Note: the PDK is modified. The flow below ran on IHP SG13G2 with a modified .lib file, in which the cells' delays, pin capacitances and power were randomly rescaled. The results are therefore not those of the original IHP SG13G2. The other PDK files (.lef, .gds, wire RC) are unchanged.

$ cat config.mk
export PLATFORM = ihp-sg13g2
export DESIGN_NAME = golomb_param_scheduler
export DESIGN_NICKNAME = d
export VERILOG_FILES = /design/src/rtl/golomb_param_scheduler.sv
export SDC_FILE = /design/constraint.sdc
export NUM_CORES = 1
export LEC_CHECK = 0
export BUFFER_PORTS_ARGS = -buffer_cell sg13g2_buf_1
export CAP_MARGIN = 30
export CORE_MARGIN = 17
export CORE_UTILIZATION = 60
export CTS_CLUSTER_DIAMETER = 50
export DETAILED_ROUTE_END_ITERATION = 10
export LIB_FILES = /design/modified/sg13g2_stdcell_typ_1p20V_25C.lib
export PLACE_DENSITY = 0.81
export SYNTH_ARGS = -nofsm -noshare
export SYNTH_HDL_FRONTEND = slang
export SYNTH_SLANG_ARGS = --single-unit
$ cat constraint.sdc
create_clock -name clk -period 3.5 [get_ports clk]
set_input_delay 1.05 -clock clk [delete_from_list [all_inputs] [get_ports clk]]
set_output_delay 1.05 -clock clk [all_outputs]
set_load 0.05 [all_outputs]
$ cat src/rtl/golomb_param_scheduler.sv
// Adaptive Golomb parameter controller: tracks per-block accumulator A and count N,
// and emits each residual paired with its k on two independent AXI-Stream channels.
module golomb_param_scheduler #(
  parameter int DATA_WIDTH          = 19,
  parameter int MAX_PARAM_VALUE     = 19,
  parameter int MAX_PARAM_VALUE_LOG = 5,
  parameter int COUNT_WIDTH         = 7,
  parameter int COUNT_THRESHOLD     = 64,
  parameter int ACC_WIDTH           = 26,
  parameter int INIT_ACC            = 4,
  parameter int INIT_COUNT          = 1
) (
  input  logic                           clk,
  input  logic                           rst,
  input  logic [DATA_WIDTH-1:0]          input_data,
  input  logic                           input_last,
  input  logic                           input_valid,
  output logic                           input_ready,
  output logic [DATA_WIDTH-1:0]          output_value_data,
  output logic                           output_value_last,
  output logic                           output_value_valid,
  input  logic                           output_value_ready,
  output logic [MAX_PARAM_VALUE_LOG-1:0] output_param_data,
  output logic                           output_param_valid,
  input  logic                           output_param_ready
);

  // Wide enough that N << MAX_PARAM_VALUE never loses bits against A.
  localparam int CMP_WIDTH = ACC_WIDTH + MAX_PARAM_VALUE;

  logic [ACC_WIDTH-1:0]           acc;
  logic [COUNT_WIDTH-1:0]         cnt;
  logic [ACC_WIDTH-1:0]           acc_sum;
  logic [COUNT_WIDTH-1:0]         cnt_inc;
  logic [CMP_WIDTH-1:0]           acc_ext;
  logic [CMP_WIDTH-1:0]           cnt_ext;
  logic [MAX_PARAM_VALUE_LOG-1:0] k;
  logic                           val_pend;
  logic                           par_pend;
  logic                           capture;

  // NOTE: k defaults to the saturated value before the loop so every path assigns it;
  // a combinational block missing a default on some path would infer a latch.
  always_comb begin
    acc_ext = CMP_WIDTH'(acc);
    cnt_ext = CMP_WIDTH'(cnt);
    k       = MAX_PARAM_VALUE_LOG'(MAX_PARAM_VALUE);
    // Scanning downward leaves the smallest qualifying shift in k.
    for (int i = MAX_PARAM_VALUE; i >= 0; i--) begin
      if ((cnt_ext << i) >= acc_ext) k = MAX_PARAM_VALUE_LOG'(i);
    end
  end

  // Ready when every pending beat either is absent or completes this cycle.
  assign input_ready = (!val_pend || output_value_ready) &&
                       (!par_pend || output_param_ready);
  assign capture     = input_valid && input_ready;

  assign acc_sum = acc + ACC_WIDTH'(input_data);
  assign cnt_inc = cnt + COUNT_WIDTH'(1);

  assign output_value_valid = val_pend;
  assign output_param_valid = par_pend;

  // NOTE: all state uses non-blocking assignments so every register samples
  // the pre-edge values of the others, independent of statement order.
  always_ff @(posedge clk) begin
    if (rst) begin
      acc               <= ACC_WIDTH'(INIT_ACC);
      cnt               <= COUNT_WIDTH'(INIT_COUNT);
      val_pend          <= 1'b0;
      par_pend          <= 1'b0;
      output_value_data <= '0;
      output_value_last <= 1'b0;
      output_param_data <= '0;
    end else begin
      if (capture) begin
        output_value_data <= input_data;
        output_value_last <= input_last;
        output_param_data <= k;
        // A capture always refills both slots, overriding any completion.
        val_pend          <= 1'b1;
        par_pend          <= 1'b1;
        if (input_last) begin
          acc <= ACC_WIDTH'(INIT_ACC);
          cnt <= COUNT_WIDTH'(INIT_COUNT);
        end else if (cnt_inc == COUNT_WIDTH'(COUNT_THRESHOLD)) begin
          acc <= acc_sum >> 1;
          cnt <= cnt_inc >> 1;
        end else begin
          acc <= acc_sum;
          cnt <= cnt_inc;
        end
      end else begin
        if (output_value_ready) val_pend <= 1'b0;
        if (output_param_ready) par_pend <= 1'b0;
      end
    end
  end

endmodule

$ cat ihp-sg13g2_excerpts/config.mk
# From ihp-sg13g2/config.mk (excerpt)
# The design's config.mk overrides what is set with ?=.
export DONT_USE_CELLS += \
sg13g2_lgcp_1 \
sg13g2_sighold \
sg13g2_slgcp_1 \
sg13g2_dfrbp_2
export MIN_ROUTING_LAYER    ?= Metal2
export MAX_ROUTING_LAYER    ?= Metal5
$ cat ihp-sg13g2_excerpts/tech.lef
# From ihp-sg13g2/lef/sg13g2_tech.lef (excerpt)
LAYER Metal1
  TYPE ROUTING ;
  DIRECTION HORIZONTAL ;
  PITCH 0.42 ;
  WIDTH 0.16 ;
END Metal1
LAYER Metal2
  TYPE ROUTING ;
  DIRECTION VERTICAL ;
  PITCH 0.48 ;
  WIDTH 0.20 ;
END Metal2
LAYER Metal3
  TYPE ROUTING ;
  DIRECTION HORIZONTAL ;
  PITCH 0.42 ;
  WIDTH 0.20 ;
END Metal3
LAYER Metal4
  TYPE ROUTING ;
  DIRECTION VERTICAL ;
  PITCH 0.48 ;
  WIDTH 0.20 ;
END Metal4
LAYER Metal5
  TYPE ROUTING ;
  DIRECTION HORIZONTAL ;
  PITCH 0.42 ;
  WIDTH 0.20 ;
END Metal5
# From ihp-sg13g2/lef/sg13g2_stdcell.lef (excerpt)
SITE CoreSite
  CLASS CORE ;
  SIZE 0.48 BY 3.78 ;
END CoreSite
$ cat ihp-sg13g2_excerpts/setRC.tcl
# From ihp-sg13g2/setRC.tcl (excerpt)
# Resistance in kohm and capacitance in pF, per um of wire. Final timing uses extracted values instead.
set_layer_rc -layer Metal2 -resistance 2.53519E-03 -capacitance 1.69121E-04
set_layer_rc -layer Metal3 -resistance 1.54329E-03 -capacitance 1.82832E-04
set_layer_rc -layer Metal4 -resistance 6.31424E-04 -capacitance 1.66454E-04
set_layer_rc -layer Metal5 -resistance 6.84051E-04 -capacitance 8.57431E-05
set_wire_rc -signal -resistance 2.07259E-03 -capacitance 1.73072E-04
set_wire_rc -clock -resistance 2.48603E-03 -capacitance 1.44812E-04
$ cat ihp-sg13g2_excerpts/modified/cells.lib
/* modified .lib: these are not the original PDK's values */
/* An excerpt, not the whole library; the values are the modified ones that the flow read. It holds,
   for a selection of cell families, the type with the most instances after synthesis of the first
   run. Some cells of the worst setup path after layout of the first run are included. Delay tables
   are given for some arcs of that path, cut to the rows and columns near its slews and loads. Of an
   arc's conditions, only those that set its delay on the path are kept. The other tables are
   samples, cut to their first index points. Everything else is left out. */
/* /design/modified/sg13g2_stdcell_typ_1p20V_25C.lib (modified) */
library (sg13g2_stdcell_typ_1p20V_25C) {
  delay_model : table_lookup;
  capacitive_load_unit (1,pf);
  leakage_power_unit : "1pW";
  time_unit : "1ns";
  voltage_unit : "1V";
  nom_voltage : 1.2;
  power_lut_template (POWER_7x7ds1) {
    variable_1 : input_transition_time;
    variable_2 : total_output_net_capacitance;
  }
  lu_table_template (TIMING_DELAY_7x7ds1) {
    variable_1 : input_net_transition;
    variable_2 : total_output_net_capacitance;
  }
  power_lut_template (passive_POWER_7x1ds1) {
    variable_1 : input_transition_time;
  }
  cell (sg13g2_a21oi_1) {
    area : 9.072;
    cell_leakage_power : 89.2921;
    pin (Y) {
      direction : "output";
      function : "!((A1*A2)+B1)";
    }
    pin (A1) {
      direction : "input";
      capacitance : 0.00262211;
    }
    pin (A2) {
      direction : "input";
      capacitance : 0.00265306;
    }
    pin (B1) {
      direction : "input";
      capacitance : 0.00250411;
    }
  }
  cell (sg13g2_a22oi_1) {
    area : 10.8486;
    pin (Y) {
      direction : "output";
      function : "!((A1*A2)+(B1*B2))";
      timing () {
        related_pin : "B2";
        timing_sense : negative_unate;
        timing_type : combinational;
        when : "(A1 * !A2)";
        cell_fall (TIMING_DELAY_7x7ds1) {
          index_1 ("0.0186, 0.0966, 0.174");
          index_2 ("0.001, 0.0234");
          values ( \
            "0.0349487, 0.129793", \
            "0.0604488, 0.172123", \
            "0.0749206, 0.208592" \
          );
        }
      }
    }
    pin (A1) {
      direction : "input";
      capacitance : 0.00270014;
    }
    pin (A2) {
      direction : "input";
      capacitance : 0.00269325;
    }
    pin (B1) {
      direction : "input";
      capacitance : 0.00264295;
    }
    pin (B2) {
      direction : "input";
      capacitance : 0.00262339;
    }
  }
  cell (sg13g2_and2_1) {
    area : 9.072;
    cell_leakage_power : 56.4201;
    pin (X) {
      direction : "output";
      function : "(A*B)";
      timing () {
        related_pin : "A";
        timing_sense : positive_unate;
        timing_type : combinational;
        cell_rise (TIMING_DELAY_7x7ds1) {
          index_1 ("0.0186, 0.0966");
          index_2 ("0.001, 0.0234");
          values ( \
            "0.0596677, 0.121574", \
            "0.0886385, 0.151421" \
          );
        }
      }
    }
    pin (A) {
      direction : "input";
      capacitance : 0.00292394;
    }
    pin (B) {
      direction : "input";
      capacitance : 0.00291654;
    }
  }
  cell (sg13g2_buf_1) {
    area : 7.2576;
    cell_leakage_power : 83.8409;
    pin (X) {
      direction : "output";
      function : "A";
      timing () {
        related_pin : "A";
        timing_sense : positive_unate;
        timing_type : combinational;
        cell_fall (TIMING_DELAY_7x7ds1) {
          index_1 ("0.0186, 0.0966, 0.174");
          index_2 ("0.0234, 0.039");
          values ( \
            "0.110049, 0.145629", \
            "0.144979, 0.180627", \
            "0.166733, 0.202492" \
          );
        }
      }
    }
    pin (A) {
      direction : "input";
      capacitance : 0.00219549;
    }
  }
  cell (sg13g2_dfrbpq_1) {
    area : 48.9888;
    cell_leakage_power : 229.732;
    pin (Q) {
      direction : "output";
      function : "IQ";
      timing () {
        related_pin : "CLK";
        timing_sense : non_unate;
        timing_type : rising_edge;
        cell_rise (TIMING_DELAY_7x7ds1) {
          index_1 ("0.0186, 0.0966, 0.174");
          index_2 ("0.001, 0.0234, 0.039");
          values ( \
            "0.198516, 0.281376, 0.336387", \
            "0.246231, 0.329822, 0.38498", \
            "0.278831, 0.362268, 0.417412" \
          );
        }
      }
    }
    pin (CLK) {
      direction : "input";
      capacitance : 0.0026035;
      internal_power () {
        rise_power (passive_POWER_7x1ds1) {
          index_1 ("0.0186, 0.0966");
          values ( \
            "0.0086165, 0.00831519" \
          );
        }
      }
    }
    pin (D) {
      direction : "input";
      capacitance : 0.00133444;
    }
    pin (RESET_B) {
      direction : "input";
      capacitance : 0.00478146;
    }
    ff (IQ,IQN) {
      clear : "RESET_B'";
      clocked_on : "CLK";
      next_state : "D";
    }
  }
  cell (sg13g2_inv_1) {
    area : 5.4432;
    cell_leakage_power : 42.2121;
    pin (Y) {
      direction : "output";
      function : "!(A)";
      timing () {
        related_pin : "A";
        timing_sense : negative_unate;
        timing_type : combinational;
        cell_rise (TIMING_DELAY_7x7ds1) {
          index_1 ("0.0186, 0.0966, 0.174");
          index_2 ("0.001, 0.0234, 0.039");
          values ( \
            "0.0267341, 0.110366, 0.166578", \
            "0.0517834, 0.165593, 0.224045", \
            "0.0642971, 0.209339, 0.274608" \
          );
        }
      }
    }
    pin (A) {
      direction : "input";
      capacitance : 0.00309685;
    }
  }
  cell (sg13g2_mux2_1) {
    area : 18.144;
    cell_leakage_power : 199.535;
    pin (X) {
      direction : "output";
      function : "(!S*A0)+(S*A1)";
      timing () {
        related_pin : "A0";
        timing_sense : positive_unate;
        timing_type : combinational;
        cell_rise (TIMING_DELAY_7x7ds1) {
          index_1 ("0.0966, 0.174");
          index_2 ("0.001, 0.0234");
          values ( \
            "0.0890472, 0.144219", \
            "0.107839, 0.163705" \
          );
        }
      }
    }
    pin (A0) {
      direction : "input";
      capacitance : 0.00239127;
    }
    pin (A1) {
      direction : "input";
      capacitance : 0.00248076;
    }
    pin (S) {
      direction : "input";
      capacitance : 0.00434327;
    }
  }
  cell (sg13g2_nand2_1) {
    area : 7.2576;
    cell_leakage_power : 34.9356;
    pin (Y) {
      direction : "output";
      function : "!(A*B)";
      internal_power () {
        related_pin : "B";
        rise_power (POWER_7x7ds1) {
          index_1 ("0.0186, 0.0966, 0.174");
          index_2 ("0.001, 0.0234");
          values ( \
            "0.0013427, 0.00144426", \
            "0.0012377, 0.00135056", \
            "0.00131778, 0.00130811" \
          );
        }
      }
    }
    pin (A) {
      direction : "input";
      capacitance : 0.0034054;
    }
    pin (B) {
      direction : "input";
      capacitance : 0.00351418;
    }
  }
  cell (sg13g2_nand3_1) {
    area : 9.072;
    pin (Y) {
      direction : "output";
      function : "!(A*B*C)";
      timing () {
        related_pin : "B";
        timing_sense : negative_unate;
        timing_type : combinational;
        cell_fall (TIMING_DELAY_7x7ds1) {
          index_1 ("0.0966, 0.174, 0.3294");
          index_2 ("0.001, 0.0234, 0.039");
          values ( \
            "0.0777149, 0.218604, 0.310204", \
            "0.0945082, 0.249519, 0.342719", \
            "0.117151, 0.302356, 0.402793" \
          );
        }
      }
    }
    pin (A) {
      direction : "input";
      capacitance : 0.00339813;
    }
    pin (B) {
      direction : "input";
      capacitance : 0.0035512;
    }
    pin (C) {
      direction : "input";
      capacitance : 0.00351542;
    }
  }
  cell (sg13g2_nor2_1) {
    area : 7.2576;
    cell_leakage_power : 38.1448;
    pin (Y) {
      direction : "output";
      function : "!(A+B)";
    }
    pin (A) {
      direction : "input";
      capacitance : 0.00237173;
    }
    pin (B) {
      direction : "input";
      capacitance : 0.00227687;
    }
  }
  cell (sg13g2_nor3_2) {
    area : 16.3296;
    pin (Y) {
      direction : "output";
      function : "!(A+B+C)";
      timing () {
        related_pin : "A";
        timing_sense : negative_unate;
        timing_type : combinational;
        cell_fall (TIMING_DELAY_7x7ds1) {
          index_1 ("0.0966, 0.174, 0.3294, 0.6408");
          index_2 ("0.001, 0.0468, 0.078");
          values ( \
            "0.0741637, 0.168036, 0.21678", \
            "0.0974057, 0.216044, 0.27229", \
            "0.129419, 0.289299, 0.359866", \
            "0.172917, 0.396637, 0.49261" \
          );
        }
      }
    }
    pin (A) {
      direction : "input";
      capacitance : 0.00449256;
    }
    pin (B) {
      direction : "input";
      capacitance : 0.0044864;
    }
    pin (C) {
      direction : "input";
      capacitance : 0.00434604;
    }
  }
  cell (sg13g2_o21ai_1) {
    area : 9.072;
    cell_leakage_power : 65.8528;
    pin (Y) {
      direction : "output";
      function : "!((A1+A2)*B1)";
      timing () {
        related_pin : "A1";
        timing_sense : negative_unate;
        timing_type : combinational;
        cell_rise (TIMING_DELAY_7x7ds1) {
          index_1 ("0.0186, 0.0966");
          index_2 ("0.001, 0.0234");
          values ( \
            "0.0655047, 0.219154", \
            "0.0934413, 0.250911" \
          );
        }
      }
      internal_power () {
        related_pin : "B1";
        rise_power (POWER_7x7ds1) {
          index_1 ("0.0186, 0.0966, 0.174");
          index_2 ("0.001, 0.0234, 0.039");
          values ( \
            "0.00139817, 0.00182217, 0.00181587", \
            "0.00127155, 0.00162731, 0.00165948", \
            "0.00139397, 0.00150788, 0.00162045" \
          );
        }
      }
    }
    pin (A1) {
      direction : "input";
      capacitance : 0.00370871;
    }
    pin (A2) {
      direction : "input";
      capacitance : 0.00367466;
    }
    pin (B1) {
      direction : "input";
      capacitance : 0.00353059;
    }
  }
  cell (sg13g2_or2_1) {
    area : 9.072;
    cell_leakage_power : 56.2985;
    pin (X) {
      direction : "output";
      function : "(A+B)";
      timing () {
        related_pin : "A";
        timing_sense : positive_unate;
        timing_type : combinational;
        cell_rise (TIMING_DELAY_7x7ds1) {
          index_1 ("0.0186, 0.0966, 0.174");
          index_2 ("0.001, 0.0234, 0.039");
          values ( \
            "0.060876, 0.132128, 0.179036", \
            "0.101013, 0.17283, 0.219795", \
            "0.126897, 0.199653, 0.246574" \
          );
        }
      }
    }
    pin (A) {
      direction : "input";
      capacitance : 0.00244406;
    }
    pin (B) {
      direction : "input";
      capacitance : 0.00227415;
    }
  }
  cell (sg13g2_tiehi) {
    area : 7.2576;
    cell_leakage_power : 34.259;
    pin (L_HI) {
      direction : "output";
      function : "1";
    }
  }
  cell (sg13g2_xnor2_1) {
    area : 14.5152;
    cell_leakage_power : 107.122;
    pin (Y) {
      direction : "output";
      function : "!(A^B)";
      timing () {
        related_pin : "B";
        timing_sense : positive_unate;
        timing_type : combinational;
        when : "A";
        cell_rise (TIMING_DELAY_7x7ds1) {
          index_1 ("0.0186, 0.0966, 0.174, 0.3294");
          index_2 ("0.001, 0.0234, 0.039");
          values ( \
            "0.0939392, 0.186156, 0.245232", \
            "0.138457, 0.232754, 0.292378", \
            "0.167917, 0.263448, 0.323357", \
            "0.20953, 0.308506, 0.368127" \
          );
        }
      }
      timing () {
        related_pin : "B";
        timing_sense : non_unate;
        timing_type : combinational;
        cell_rise (TIMING_DELAY_7x7ds1) {
          index_1 ("0.0186, 0.0966, 0.174, 0.3294, 0.6408");
          index_2 ("0.001, 0.0234, 0.039");
          values ( \
            "0.0650532, 0.24869, 0.372922", \
            "0.104106, 0.298388, 0.42302", \
            "0.128598, 0.345686, 0.471655", \
            "0.161747, 0.428487, 0.566084", \
            "0.20677, 0.555404, 0.723538" \
          );
        }
      }
    }
    pin (A) {
      direction : "input";
      capacitance : 0.00460987;
    }
    pin (B) {
      direction : "input";
      capacitance : 0.00417241;
    }
  }
}
(results with the modified .lib)
======== Yosys cells after proc, flatten, opt, wreduce, memory -nomap -nowiden ========
Index checks and enable logic that the tools add are counted.
operators by class
  equality and inequality tests ........... 1
  order comparisons ....................... 19
  multiplexer cells ....................... 27
  reductions and logical operators ........ 8
  $add $sub $neg .......................... 2
operators with widths
  kind                 count
  $mux 5               16
  $mux 26              2
  $add 26x19->26       1
  $ge 10x26->1         1
  $ge 11x26->1         1
  $ge 12x26->1         1
  $ge 13x26->1         1
  $ge 14x26->1         1
  $ge 15x26->1         1
  $ge 16x26->1         1
  $ge 17x26->1         1
  $ge 18x26->1         1
  $ge 19x26->1         1
  $ge 20x26->1         1
  $ge 21x26->1         1
  $ge 22x26->1         1
  $ge 23x26->1         1
  $ge 24x26->1         1
  $ge 25x26->1         1
  $ge 7x26->1          1
  $ge 8x26->1          1
  $ge 9x26->1          1
  $mux 7               2
  $add 7x1->7 const B  1
  other kinds (7)      16
storage, ports and cells
  output and inout bits ................... 28
  flip-flop bits (word level) ............. 60
  logic and storage cells ................. 64

======== Depth between registers and ports, before layout ========
Gate-level depths: netlist of the first run.
  depth after elaboration ................. 20
  mapped depth ............................ 15
  mapped depth without buffers ............ 11

======== Worst setup path after synthesis of the first run ========
OpenSTA, ideal clock, no wires.
  path type ............................... in2reg
  from .................................... input input_data[7]
  to ...................................... register acc[22]
  arrival ................................. 2.618 ns
  data required time ...................... 3.352 ns
  library setup time ...................... 0.148 ns
  slack ................................... 0.734 ns
  stages .................................. 13
  cell sequence ........................... buf_4 > a22oi_1 > o21ai_1 > a221oi_1 > nand3_1 > a221oi_1 > a221oi_1 > or2_1 > buf_8 > and4_1 > xor2_1 > a221oi_1 > a21o_1
between the ends
  word-level cells in the longest chain between the ends .. 3
RTL lines
  what                    line  source
  start: declaration      15    input logic [DATA_WIDTH-1:0] input_data,
  $add 26x19->26          59    assign acc_sum = acc + ACC_WIDTH'(input_data);
  $mux 26                 87    end else if (cnt_inc == COUNT_WIDTH'(COUNT_THRESHOLD)) begin
  $mux 26                 84    if (input_last) begin
  end signal: assignment  85    acc <= ACC_WIDTH'(INIT_ACC);
  end signal: assignment  88    acc <= acc_sum >> 1;
  end signal: assignment  91    acc <= acc_sum;
  end: declaration        31    logic [ACC_WIDTH-1:0] acc;
Every way passes these cells.
A chain may end at the register's enable or synchronous reset.

======== Final worst setup path of the first run ========
  from .................................... input input_data[0]
  to ...................................... register acc[6]
Same word-level chain as after synthesis.

======== Use of the excerpt's cells after synthesis of the first run ========
instances and area
  cell              count  area (µm²)
  nand2_1           170    1233.8
  o21ai_1           116    1052.4
  nor2_1            103    747.5
  a21oi_1           86     780.2
  buf_1             82     595.1
  dfrbpq_1          60     2939.3
  nand3_1           42     381.0
  inv_1             40     217.7
  xnor2_1           31     450.0
  a22oi_1           26     282.1
  and2_1            15     136.1
  or2_1             11     99.8
  mux2_1            4      72.6
  nor3_2            4      65.3
  tiehi             1      7.3
  other types (22)  332    3877.4
  total             1123   12937.5

======== Cell delays on the worst setup path of the routed design of the first run ========
With extracted wires. A load is pins plus wire; the timer also models wire resistance, so a delay can differ from the table's value at that load.
launch
  path type ............................... in2reg
  arrival at the input port ............... 1.0500 ns
arc by arc
  cell      arc      edges         input wire delay (ns)  input slew (ns)  output load (pF)  arc delay (ns)  output arrival (ns)
  buf_1     A -> X   fall -> fall  0.0000                 0.0000           0.0244            0.1037          1.1538
  a22oi_1   A1 -> Y  fall -> rise  0.0004                 0.0831           0.0213            0.2024          1.3566
  nor3_2    A -> Y   rise -> fall  0.0002                 0.2138           0.0131            0.1396          1.4964
  o21ai_1   A1 -> Y  fall -> rise  0.0001                 0.0910           0.0135            0.1788          1.6753
  nand3_1   B -> Y   rise -> fall  0.0001                 0.1648           0.0151            0.1891          1.8646
  a221oi_1  A2 -> Y  fall -> rise  0.0001                 0.1697           0.0261            0.3998          2.2645
  nor2_1    B -> Y   rise -> fall  0.0005                 0.3830           0.0053            0.1315          2.3965
  xnor2_1   B -> Y   fall -> rise  0.0000                 0.1024           0.0178            0.2531          2.6496
  xnor2_1   B -> Y   rise -> rise  0.0004                 0.2466           0.0048            0.2037          2.8537
  mux2_1    A0 -> X  rise -> rise  0.0000                 0.1429           0.0048            0.1098          2.9636
  a22oi_1   B2 -> Y  rise -> fall  0.0001                 0.0326           0.0048            0.0560          3.0196
  nor2_1    B -> Y   fall -> rise  0.0000                 0.0871           0.0050            0.1064          3.1260
end of the path
  arrival ................................. 3.1261 ns
  data required time ...................... 3.6204 ns
  slack ................................... 0.4944 ns

(results with the modified .lib)
==> results of run 1 <==
worst max path at each step:
| stage | cells after the start | endpoint | slack [ps] | from |
|---|---|---|---|---|
| 5_1_grt | 12 | acc[6] | 350 | input_data[0] |
| 2_1_floorplan | 13 | acc[22] | 730 | input_data[7] |
| 6_report | 12 | acc[6] | 490 | input_data[0] |
| 4_1_cts | 12 | acc[6] | 570 | input_data[0] |
| 3_5_place_dp | 12 | acc[6] | 290 | input_data[0] |
| 3_3_place_gp | 13 | acc[20] | 380 | input_data[9] |
cell usage after synthesis, types with 2 or more instances:
cell / count
sg13g2_nor3_2: 4
sg13g2_nand2_1: 170
sg13g2_nor4_2: 3
sg13g2_buf_2: 25
sg13g2_or2_1: 11
sg13g2_nor4_1: 12
sg13g2_buf_8: 3
sg13g2_xor2_1: 17
sg13g2_and4_1: 3
sg13g2_and2_1: 15
sg13g2_nor2_2: 4
sg13g2_o21ai_1: 116
sg13g2_mux2_1: 4
sg13g2_a21o_1: 21
sg13g2_inv_1: 40
sg13g2_or3_1: 5
sg13g2_nand3b_1: 11
sg13g2_nand4_1: 14
sg13g2_a21oi_1: 86
sg13g2_nor2_1: 103
sg13g2_buf_4: 14
sg13g2_or4_1: 10
sg13g2_nand3_1: 42
sg13g2_xnor2_1: 31
sg13g2_and3_1: 6
sg13g2_a22oi_1: 26
sg13g2_a221oi_1: 54
sg13g2_nor2b_1: 28
sg13g2_buf_1: 82
sg13g2_nand2b_1: 45
sg13g2_dfrbpq_1: 60
sg13g2_nor3_1: 52
sg13g2_inv_2: 2
cells by family (layout without fill, tap and decap cells):
family                    after synthesis  count (layout)  share of synthesized area [%]
and+or+nand+nor                       539             539                           36.1
AOI/OAI and AO/OA                     304             304                           24.6
buffers and inverters                 167             229                           10.6
DFF                                    60              60                           22.7
xor gates and xnor gates               48              48                           5.39
muxes                                   4               4                          0.561
other                                   1              60                         0.0561
registers in the layout (all words and copies together) (netlist names):
signal / flops
output_value_last: 1
output_param_data: 5
output_value_data: 19
acc: 26
cnt: 7
output_value_valid: 1
output_param_valid: 1
where the power goes:
part | total (uW) | switching [uW] | internal (uW)
sequential | 788 | 25.9 | 762
combinational | 562 | 377 | 185
clock | 949 | 259 | 690
total | 2300 | 662 | 1640
stage by stage:
| step | instances | area (um2) | hold slack [ps] | power [uW] | util [%] |
|---|---|---|---|---|---|
| after floorplan | 1182 | 13400 | 420 | 1210 | - |
| after global placement | 1223 | 13400 | 338 | 1320 | 63.9 |
| after detailed placement | 1223 | 13400 | 349 | 1340 | 63.9 |
| after CTS | 1244 | 14200 | 359 | 2300 | 67.6 |
| after global routing | 1244 | 14200 | 382 | 2400 | 67.6 |
| final | 1244 | 14200 | 354 | 2300 | 67.6 |
final cells by class:
class                           instances  area [um2]
Tie cell                               60         435
Timing Repair Buffer                  166        1200
Inverter                               42         232
Sequential cell                        60        2940
Clock buffer                           21         786
Multi-Input combinational cell        895        8620
Fill cell                            1134        6810
worst reg2reg max path, stage delays in order, from the launching register on:
cell             delay (ps)
sg13g2_dfrbpq_1         310
sg13g2_buf_1            170
sg13g2_a22oi_1          220
sg13g2_nor3_2           140
sg13g2_o21ai_1          180
sg13g2_nand3_1          190
sg13g2_a221oi_1         400
sg13g2_nor2_1           130
sg13g2_xnor2_1          250
sg13g2_xnor2_1          200
sg13g2_mux2_1           110
sg13g2_a22oi_1           60
sg13g2_nor2_1           110
routing by layer:
metal	wire length, um	vias to the layer above
Metal1	-	4110
Metal2	14300	3835
Metal3	14100	475
Metal4	2590	19
Metal5	152	-
==> results summary, run 1 <==
The run finished, with violations left. Synthesis instantiated 37 different standard cells from the library. The sum of negative setup slack came out at 0 ps. The number of sinks on the clock net is 60. On the critical path the largest part of the delay comes from compound AO/OA/AOI/OAI gates. In the final layout, the share of cells above drive strength 1 is 2.89%.

Dividing the final minimum period by the clock period gives 85.9%. The Metal4 routing resource usage after global routing came out at 0.261%. The checks that failed: fanout limit. The predominant post-synthesis flop cell is sg13g2_dfrbpq_1. The starting utilization of the core area came out at 61.5%. At the worst endpoint, the arrival time is 3130 ps.

The number of levels the H-tree was split into came out at 4. In this run the mean area of a mapped cell was 11.5 um2. The number of buffers and inverters on the critical path came out at 1. The slowest cell on the critical path is sg13g2_a221oi_1. The end point of the worst hold path is output_value_data[5]. The maximum buffer depth of the clock tree is 2. Of all cell types, the one taking the most synthesized area is sg13g2_dfrbpq_1. The max-slew violation total from the final report is 0. The number of hold-repair buffers added at the cts stage came out at 0.

The floorplan has 38 rows. The DRC marker count from the first detailed-route iteration is 834. The wire length of the first global-routing pass came out at 50100 um. Max-cap violations in this run came to 0. At the pin with the least slew margin, the transition time is 476 ps.

The number of optimization iterations in the first detailed-route pass came out at 5. The worst-case clock skew is 8.01 ps. The kind of start point of the critical path is an input pin. The total number of vias came out at 8439. The power per standard cell area came out at 162 nW/um2. The top cell type by area accounts for 22.7% of the synthesized area. CTS placed an instance of sg13g2_buf_8 at the clock tree root. The final-stage net count is 1267. The total inserted antenna cells came out at 0. The most used routing layer is Metal2. The worst min-delay path startpoint is output_value_data[5]. The Metal2 usage came out at 31.9%. The total die area is 32700 um2. The min-delay analysis places its worst path in the category reg2reg. The setup check on the worst reg-to-reg path leaves a slack of 860 ps. Setup repair after global routing left no endpoint under its margin. The final-report hold violation count came out at 0.

The critical path is of the in2reg type. The number of max-fanout violations in the final report was 1. The worst-path maximum fanout is 5.

The worst setup path is captured at a flip-flop. TritonCTS built the clock tree. The vias per cell is 6.78. The number of antenna-violating nets in the routed design came out at 0. The signal on the critical path passes through buf_1 > a22oi_1 > nor3_2 > o21ai_1 > nand3_1 > a221oi_1 > nor2_1 > xnor2_1 > xnor2_1 > mux2_1 > a22oi_1 > nor2_1. The worst-case IR drop observed on VDD is 5.22 mV. The via count of the first global-routing pass is 7896. The post-cts gate resize count came out at 0. The top achievable clock speed came out at 333 MHz. The detailed placement HPWL came out at 24400 um. Post-CTS timing repair inserted 0 buffers for setup.

The worst register-to-register path ends at acc[6]. The average wire length per cell after detail routing came out at 25.1 um. The count of input and output buffers is 52. From synthesis to final layout, the design area changed by 9.87%.

The setup slack after placement came out at 292 ps. The total wirelength of the detailed-routed design is 31200 um. The worst reg2reg path depth came out at 12. The worst pin sits at a relative slew slack of 81.0%. The all-layer global routing usage is 12.8%. The clock period minus final worst setup slack is 3010 ps. The number of well-tap cells placed came out at 0. Global routing finished with a remaining overflow of 0. The core area is 21000 um2.

The last weighted congestion value of the routability-driven placer came out at 0.536. The static power due to leakage is 0.286 uW. The total I/O pin count is 53. Clock-pin slew was measured on the worst setup and hold paths at 30 ps.

The Metal3 usage in global routing is 20.4%. The die outline width came out at 181 um. The startpoint of the worst-slack reg-to-reg timing path is acc[1]. Setup violations remaining at the end of the flow were counted as 0.

In this design, the stage delay of the slowest critical-path cell is 400 ps. The count of cells along the worst hold path is 2. For this run, design rule violations remaining after detail routing come to 0. The library cell used most frequently in the layout, excluding fill and tap cells, is sg13g2_nand2_1. The total clock buffers created by CTS is 17.

Ranked by total cell area, the synthesized netlist is headed by sg13g2_dfrbpq_1 23%, sg13g2_nand2_1 9.5%, sg13g2_o21ai_1 8.1%. The worst setup slack after layout came out at 494 ps. The floorplan die height is 181 um. The clock reaches the later pin of the worst-skew pair after 300 ps. The cell count after synthesis is 1123. Leaving out fill and tap cells, the most frequent cells in the layout are 170 x sg13g2_nand2_1, 166 x sg13g2_buf_1, 116 x sg13g2_o21ai_1.

The number of antenna violations at the first check in global routing came out at 0. The required time reported for the critical path endpoint is 3620 ps. The maximum number of pins on one net before global-route repair is 17. The synthesized flop and latch total is 60.

Sequential cells were found to cover 22.7% of the synthesized design area. The netlist area before placement came out at 12900 um2. The count of yosys warnings during synthesis is 1.
(Power assumes the default switching activity.)
==> run 2, diff against run 1 <==
Settings changed: CORE_ASPECT_RATIO from default to 1.2, CTS_BUF_LIST from default to sg13g2_buf_4 sg13g2_buf_8.
(results with the modified .lib)
==> run 2 against run 1 <==
  * The run still ends with fanout limit unresolved
  * Register-to-register slack improved by 60 ps
  * Hold slack about the same
  * Die area increased by 0.13%
  * Non-clock buffer count increased by 2
  * Clock power decreased by 42%
  * Count of clock-buffer cells in the layout decreased by 4
  * Clock skew decreased by 3.9 ps
  * First-iteration DRC count increased by 7.1%
  * Critical endpoint is now acc[20]
  * Largest cell class unchanged
  * Highest routed layer unchanged
==> results summary, run 2 (same netlist as run 1, synthesis figures left out) <==
The run finished, with violations left. The checks that failed: fanout limit. The minimum hold slack is 354 ps (+0.340 ps). The number of max-cap violations is 0 (unchanged).

The worst hold path belongs to the class reg2reg. STA classifies the critical path startpoint as an input pin. The number of sinks on the clock net is 60 (unchanged).

The number of well-tap cells placed is 0 (unchanged). The clock latency on the worst-skew pair is 230 ps (-70 ps). The proportion of total power due to net switching came out at 31.7% (+2.9 points). The total number of vias is 8341 (-1.2%). The maximum number of pins on one net before global-route repair is 17 (unchanged).

Setup repair after global routing left no endpoint under its margin. The number of max-fanout violations in the final report came out at 1 (unchanged). The max-slew violation total from the final report was 0 (unchanged).

The signal on the critical path passes through buf_1 > xnor2_1 > nor3_1 > a22oi_1 > nor3_2 > a221oi_1 > a221oi_1 > or2_1 > buf_1 > nand2_1 > xor2_1 > nor3_1 > nor3_1. The register bank with the most flops is acc. The total clock buffers created by CTS is 17 (unchanged). The count of cells along the worst hold path is 2 (unchanged). The capturing point of the worst reg2reg path is output_param_data[0].

The worst register-to-register path begins at acc[8]. The power dissipated by switching net loads is 600 uW (-9.3%). The DRC marker count from the first detailed-route iteration is 893 (+7.1%).

The cell area reported after detailed placement was 13400 um2 (+0.11%). The die outline width is 168 um (-7.1%). The sum of negative setup slack came out at 0 ps (unchanged). The via count of the first global-routing pass is 7745 (-1.9%). The cell type with the highest occurrence count on the critical path is sg13g2_nor3_1. The internal power component came out at 1290 uW (-21%). The relative slew slack came out at 70.0% (-11 points). The clock period minus final worst setup slack came out at 2950 ps (-54.1 ps).

The starting utilization of the core area is 61.1% (-0.45 points). The clock input transition at the sequential cells of the worst setup and hold paths is 30 ps (about the same). The total wirelength of the detailed-routed design is 29200 um (-6.2%). STA classifies the critical path endpoint as a flip-flop. The worst setup slack after layout is 548 ps (+54.1 ps).

The top cell types in the final layout, fill and taps aside, are 170 x sg13g2_nand2_1, 168 x sg13g2_buf_1, 116 x sg13g2_o21ai_1. The combined area of the multi-input logic cells is 8620 um2 (unchanged). The final setup violation count is 0 (unchanged). The area growth from synthesis to layout is 7.18%. The worst reg2reg path depth came out at 11 (-1). The final-report hold violation count is 0 (unchanged). The post-CTS setup buffer count came out at 0 (unchanged). The library cell used most frequently in the layout, excluding fill and tap cells, is sg13g2_nand2_1. The final-stage net count is 1269 (+0.16%). The number of antenna violations at the first check in global routing came out at 0 (unchanged).

The worst-case clock skew came out at 4.11 ps (-3.90 ps). The worst-path maximum fanout came out at 7 (+2). The number of flip-flops in the largest register is 26 (unchanged). The amount of wire on Metal4 after detailed routing came out at 2210 um (-15%). The number of optimization iterations in the first detailed-route pass is 5 (unchanged). The combined flip-flop and latch cell area is 2940 um2 (unchanged). The total I/O pin count is 53 (unchanged). The minimum setup slack among reg-to-reg paths is 920 ps (+60 ps).

The final design area excluding fillers is 13900 um2 (-2.5%). The combinational group share of total power is 29.3% (+4.8 points). The power per standard cell area was 137 nW/um2 (-15%). The required time reported for the critical path endpoint is 3560 ps (-60 ps).

The setup slack after placement is 325 ps (+33.0 ps). The largest registers in the layout are acc (26), output_value_data (19), cnt (7). The vias per cell was 6.69 (-1.3%). The all-layer global routing usage came out at 12.2% (-0.64 points). The core area is 21200 um2 (+0.74%). The post-placement cell count came out at 1225 (+0.16%). The top achievable clock speed came to 339 MHz (+1.8%). The row count came out at 42 (+11%).

The last weighted congestion value of the routability-driven placer came out at 0.531 (-1.0%). The startpoint identified for the worst hold timing path is output_value_data[9]. The average wire length per cell after detail routing was 23.5 um (-6.4%).

The maximum buffer depth of the clock tree came out at 2 (unchanged). The part of the total power dissipated in sequential elements is 41.4% (+7.1 points). The data arrival at the endpoint of the critical path is 3020 ps (-110 ps).

The detailed placement HPWL is 23300 um (-4.4%). The share of the clock period used by the worst path after layout is 84.3% (-1.5 points). The routed length on Metal3 was 12700 um (-9.8%). The total die area came to 32700 um2 (+0.13%).

The wire length of the first global-routing pass came out at 47600 um (-5.0%). The number of hold-repair buffers added at the cts stage is 0 (unchanged). The share of layout cells above drive strength 1 was 2.57% (-0.33 points). The post-route DRC violation count came out at 0 (unchanged). The slowest cell on the critical path is sg13g2_a22oi_1. The number of cells in the finished layout apart from fillers came out at 1246 (+0.16%). The peak supply drop was 2.41 mV (-54%). The number of filler instances in the final layout came out at 1186 (+4.6%). The transition at the pin with the smallest max-transition slack was 752 ps (+276 ps).

The total routed wire length on the Metal2 layer is 14200 um (-0.52%). The buffer type at the clock tree root is sg13g2_buf_8. The largest incremental delay on the critical path came out at 220 ps (-180 ps).

The number of antenna-violating nets in the routed design is 0 (unchanged). The post-cts gate resize count is 0 (unchanged). The static power due to leakage is 0.295 uW (+3.3%). TritonCTS built the clock tree. The number of levels the H-tree was split into is 4 (unchanged). The worst setup path is of the in2reg kind. The relative contribution of the clock network to total power is 29.3% (-12 points). The total inserted antenna cells came out at 0 (unchanged). The worst hold path terminates at output_value_data[9].

The floorplan die height is 195 um (+7.7%). The overall overflow remaining after global route came out at 0 (unchanged). The count of input and output buffers is 52 (unchanged).
## run 2: cell types whose count changed in the layout (fill, tap and decap cells not counted)
cell | previous run | this run
sg13g2_buf_16 | 16 | 0
sg13g2_buf_8 | 1 | 17
sg13g2_buf_2 | 4 | 0
sg13g2_inv_1 | 40 | 44
sg13g2_buf_1 | 166 | 168
## run 2: metal layers
layer	up-vias	GRT usage [%]	part of all wire [%]
Metal1	4112	-	-
Metal2	3779	31.2	49
Metal3	439	18.5	44
Metal4	11	0.343	7.5
Metal5	-	0	0.17
## run 2: worst max-delay path by stage
stage / slack [ps] / endpoint / cells after the start / from
2_1_floorplan: 730 / acc[22] / 13 / input_data[7]
3_3_place_gp: 400 / acc[20] / 13 / input_data[8]
3_5_place_dp: 320 / acc[22] / 12 / input_data[0]
4_1_cts: 570 / acc[22] / 12 / input_data[0]
5_1_grt: 190 / acc[20] / 13 / input_data[0]
6_report: 550 / acc[20] / 13 / input_data[9]
## run 2: power groups by stage
stage	combinational [uW]	sequential (uW)	clock (uW)
6_report	556	785	555
3_5_place_dp	541	791	0
3_3_place_gp	534	790	0
4_1_cts	545	785	563
5_1_grt	617	789	591
2_1_floorplan	393	817	0
## run 2: cell type report
cell class,count,share of cell area (%)
Tie cell,60,3.14
Timing Repair Buffer,168,8.79
Multi-Input combinational cell,895,62.1
Clock buffer,17,2.89
Inverter,42,1.67
Sequential cell,60,21.2
Clock inverter,4,0.157
## run 2: worst max-delay path: cells and delay by family
kind	cells	cell delay [ps]
AO/OA/AOI/OAI	3	520
XOR/XNOR	2	370
buffers and inverters	2	250
AND/OR/NAND/NOR	6	840
## run 2: stage by stage
stage	util (%)	power [uW]
2_1_floorplan	-	1210
3_3_place_gp	63.5	1320
3_5_place_dp	63.5	1330
4_1_cts	65.5	1890
5_1_grt	65.5	2000
6_report	65.5	1900
==> run 3, diff against run 2 <==
Clock period 3.5 ns to 2.9 ns, I/O delays scaled along.
(results with the modified .lib)
==> run 3 against run 2 <==
  * Critical path type unchanged
  * Non-clock buffer count up 38
  * Count of clock-buffer cells in the layout unchanged
  * Setup slack worse by 400 ps
  * First-iteration DRC count up 0.56%
  * Largest cell class unchanged
  * Critical path depth unchanged
  * Register-to-register slack worse by 640 ps
  * The flow still finishes with violations (fanout limit)
  * Critical endpoint is now acc[24]
  * Sequential power up 21%
  * Die area unchanged
  * Global-route usage up 0.55 points
==> results summary, run 3 (same netlist as run 1, synthesis figures left out) <==
The run finished, with violations left. The final reports fail on fanout limit. The number of antenna violations at the first check in global routing came to 0 (unchanged). The worst-case clock skew is 5.58 ps (+1.48 ps). The transition at the pin with the smallest max-transition slack came out at 550 ps (-202 ps). The total wirelength of the detailed-routed design came out at 31000 um (+6.0%). The worst reg2reg path depth came to 11 (unchanged).

The total routed wire length on the Metal2 layer is 14900 um (+4.7%). The post-cts gate resize count came out at 0 (unchanged). The post-CTS setup buffer count came to 0 (unchanged). The library cells used most frequently in the layout, excluding fill and tap cells, are 201 x sg13g2_buf_1, 170 x sg13g2_nand2_1, 116 x sg13g2_o21ai_1. The post-layout utilization of the core came out at 66.8% (+1.3 points).

The worst min-delay path startpoint is output_value_data[9]. The minimum hold slack is 354 ps (+0.114 ps). The Metal4 routing resource usage after global routing is 0.247% (-0.096 points). The number of optimization iterations in the first detailed-route pass came to 5 (unchanged). Grouping stages by cell kind, the critical path spends the most delay in simple AND/OR/NAND/NOR gates. The last weighted congestion value of the routability-driven placer came out at 0.536 (+0.96%). Walking the worst path, the cells encountered are buf_1 > xnor2_1 > nor3_1 > a22oi_1 > nor3_2 > a221oi_1 > buf_1 > a221oi_1 > or2_1 > buf_1 > nand4_1 > xnor2_1 > a221oi_1.

The top achievable clock speed came out at 364 MHz. The routed length on Metal3 came to 13300 um (+4.6%). The number of hold-repair buffers added at the cts stage came out at 0 (unchanged). The worst-path maximum fanout is 4 (-3). The startpoint of the worst-slack reg-to-reg timing path is acc[10].

The static power due to leakage is 0.287 uW (-2.6%). The number of sinks on the clock net is 60 (unchanged). The clock latency on the worst-skew pair was 230 ps (about the same). The count of input and output buffers is 52 (unchanged). The part of the total power dissipated in sequential elements came out at 40.8% (-0.6 points). The worst hold path belongs to the class reg2reg. The vias per cell is 6.61 (-1.3%). The wire length of the first global-routing pass is 49400 um (+3.9%). The detailed placement HPWL came to 24800 um (+6.1%). On the critical path, the stage with the largest delay is an instance of sg13g2_a22oi_1. The number of max-cap violations is 0 (unchanged). The capturing point of the worst reg2reg path is output_param_data[0]. The total clock buffers created by CTS is 17 (unchanged).

The startpoint of the worst setup timing path is input_data[7]. The area added between synthesis and finish is 9.38%. The total power draw came out at 2320 uW (+22%).

The share of layout cells above drive strength 1 came out at 2.88% (+0.31 points). The Metal3 usage in global routing is 19.2% (+0.63 points). The number of max-fanout violations in the final report came to 1 (unchanged). The final-stage net count is 1307 (+3.0%).

The number of levels the H-tree was split into came to 4 (unchanged). The DRC marker count from the first detailed-route iteration is 898 (+0.56%). The number of flip-flops in the largest register came to 26 (unchanged).

The clock period minus final worst setup slack is 2750 ps. The power dissipated by switching net loads is 744 uW (+24%). The starting utilization of the core area came out at 61.1% (unchanged). The number of well-tap cells placed was 0 (unchanged). The library cell used most frequently in the layout, excluding fill and tap cells, is sg13g2_buf_1. The overall overflow remaining after global route came to 0 (unchanged). The clock input transition at the sequential cells of the worst setup and hold paths came out at 30 ps (about the same). The final design area excluding fillers came out at 14200 um2 (+2.1%). The total I/O pin count came out at 53 (unchanged). The data arrival at the endpoint of the critical path was 2790 ps (-230 ps). The total die area came to 32700 um2 (unchanged). In this run the worst setup path terminates at acc[24]. The die outline width came to 168 um (unchanged). The relative contribution of the clock network to total power came out at 29.4% (about the same). The number of antenna-violating nets in the routed design came out at 0 (unchanged).

Setup repair after global routing left no endpoint under its margin. The maximum number of pins on one net before global-route repair came out at 17 (unchanged). The all-layer global routing usage is 12.7% (+0.55 points). The peak supply drop came out at 2.91 mV (+21%). The average wire length per cell after detail routing came to 24.1 um (+2.9%). The total number of cells along the worst setup path was 13 (unchanged). Ranked by flip-flop count, first place goes to acc. The cell area reported after detailed placement came out at 13700 um2 (+2.1%). The worst setup path is of the in2reg kind. The max-slew violation total from the final report came out at 0 (unchanged). The post-route DRC violation count came out at 0 (unchanged). The TritonCTS clock tree is done. The required time reported for the critical path endpoint is 2950 ps (-610 ps). The via count of the first global-routing pass is 7868 (+1.6%). The proportion of total power due to net switching came out at 32.1% (+0.41 points). The internal power component came to 1570 uW (+22%). The buffer type at the clock tree root is sg13g2_buf_8.

The power per standard cell area came out at 164 nW/um2 (+20%). The Metal2 usage was 33.0% (+1.8 points). The total number of vias came out at 8481 (+1.7%). The total inserted antenna cells came out at 0 (unchanged). The core area came to 21200 um2 (unchanged). The maximum buffer depth of the clock tree was 2 (unchanged). The final setup violation count is 0 (unchanged). In this run the most used layer during global routing was Metal2.

STA classifies the critical path endpoint as a flip-flop. The relative slew slack is 78.1% (+8.1 points). The largest registers in the layout are acc (26), output_value_data (19), cnt (7). The final-report hold violation count came out at 0 (unchanged). The amount of wire on Metal4 after detailed routing is 2720 um (+23%).

The number of buffers and inverters on the critical path came out at 3 (+1). The row count is 42 (unchanged). The kind of start point of the critical path is an input pin. The combinational group share of total power came out at 29.8% (+0.5 points).

The largest incremental delay on the critical path is 210 ps (about the same). The share of the clock period used by the worst path after layout came out at 94.7%. The floorplan die height is 195 um (unchanged). The minimum setup slack among reg-to-reg paths is 280 ps (-640 ps).
## run 3: worst register-to-register path, delay by kind of cell, from the launching register on
family / cells / stage delay [ps]
simple gates: 7 / 1630
compound gates: 4 / 510
flops: 1 / 320
## run 3: worst min-delay path by stage
stage                                 to  slack (ps)  depth (start not counted)
floorplan                        acc[25]         420                          3
global placement    output_value_data[6]         340                          2
detailed placement  output_value_data[6]         350                          2
CTS                 output_value_data[6]         360                          2
global route        output_value_data[6]         370                          2
finish              output_value_data[9]         350                          2
## run 3: metal layers
layer / up-vias / share of wire (%)
Metal1: 4210 / -
Metal2: 3788 / 48
Metal3: 477 / 43
Metal4: 6 / 8.8
Metal5: - / 0.16
## run 3: layout make-up
| cell class | instances | area (um2) |
|---|---|---|
| timing repair buffer | 206 | 1500 |
| clock buffer | 17 | 401 |
| clock inverter | 4 | 21.8 |
| tie | 60 | 435 |
| multi-input combinational | 895 | 8620 |
| inverter | 42 | 232 |
| sequential | 60 | 2940 |
| fill | 1165 | 7030 |
## run 3: through the flow
step | worst slack, ps | TNS [ps] | std cells
3_5_place_dp | -17.3 | -17.3 | 1263
5_1_grt | 27.8 | 0 | 1284
6_report | 153 | 0 | 1284
3_3_place_gp | 51.6 | 0 | 1263
4_1_cts | 213 | 0 | 1284
2_1_floorplan | 314 | 0 | 1182
## run 3: power by group through the flow
stage	sequential, uW	clock, uW	combinational, uW
detailed placement	954	0	674
global route	951	720	763
finish	946	681	692
global placement	952	0	662
CTS	946	687	679
floorplan	986	0	474
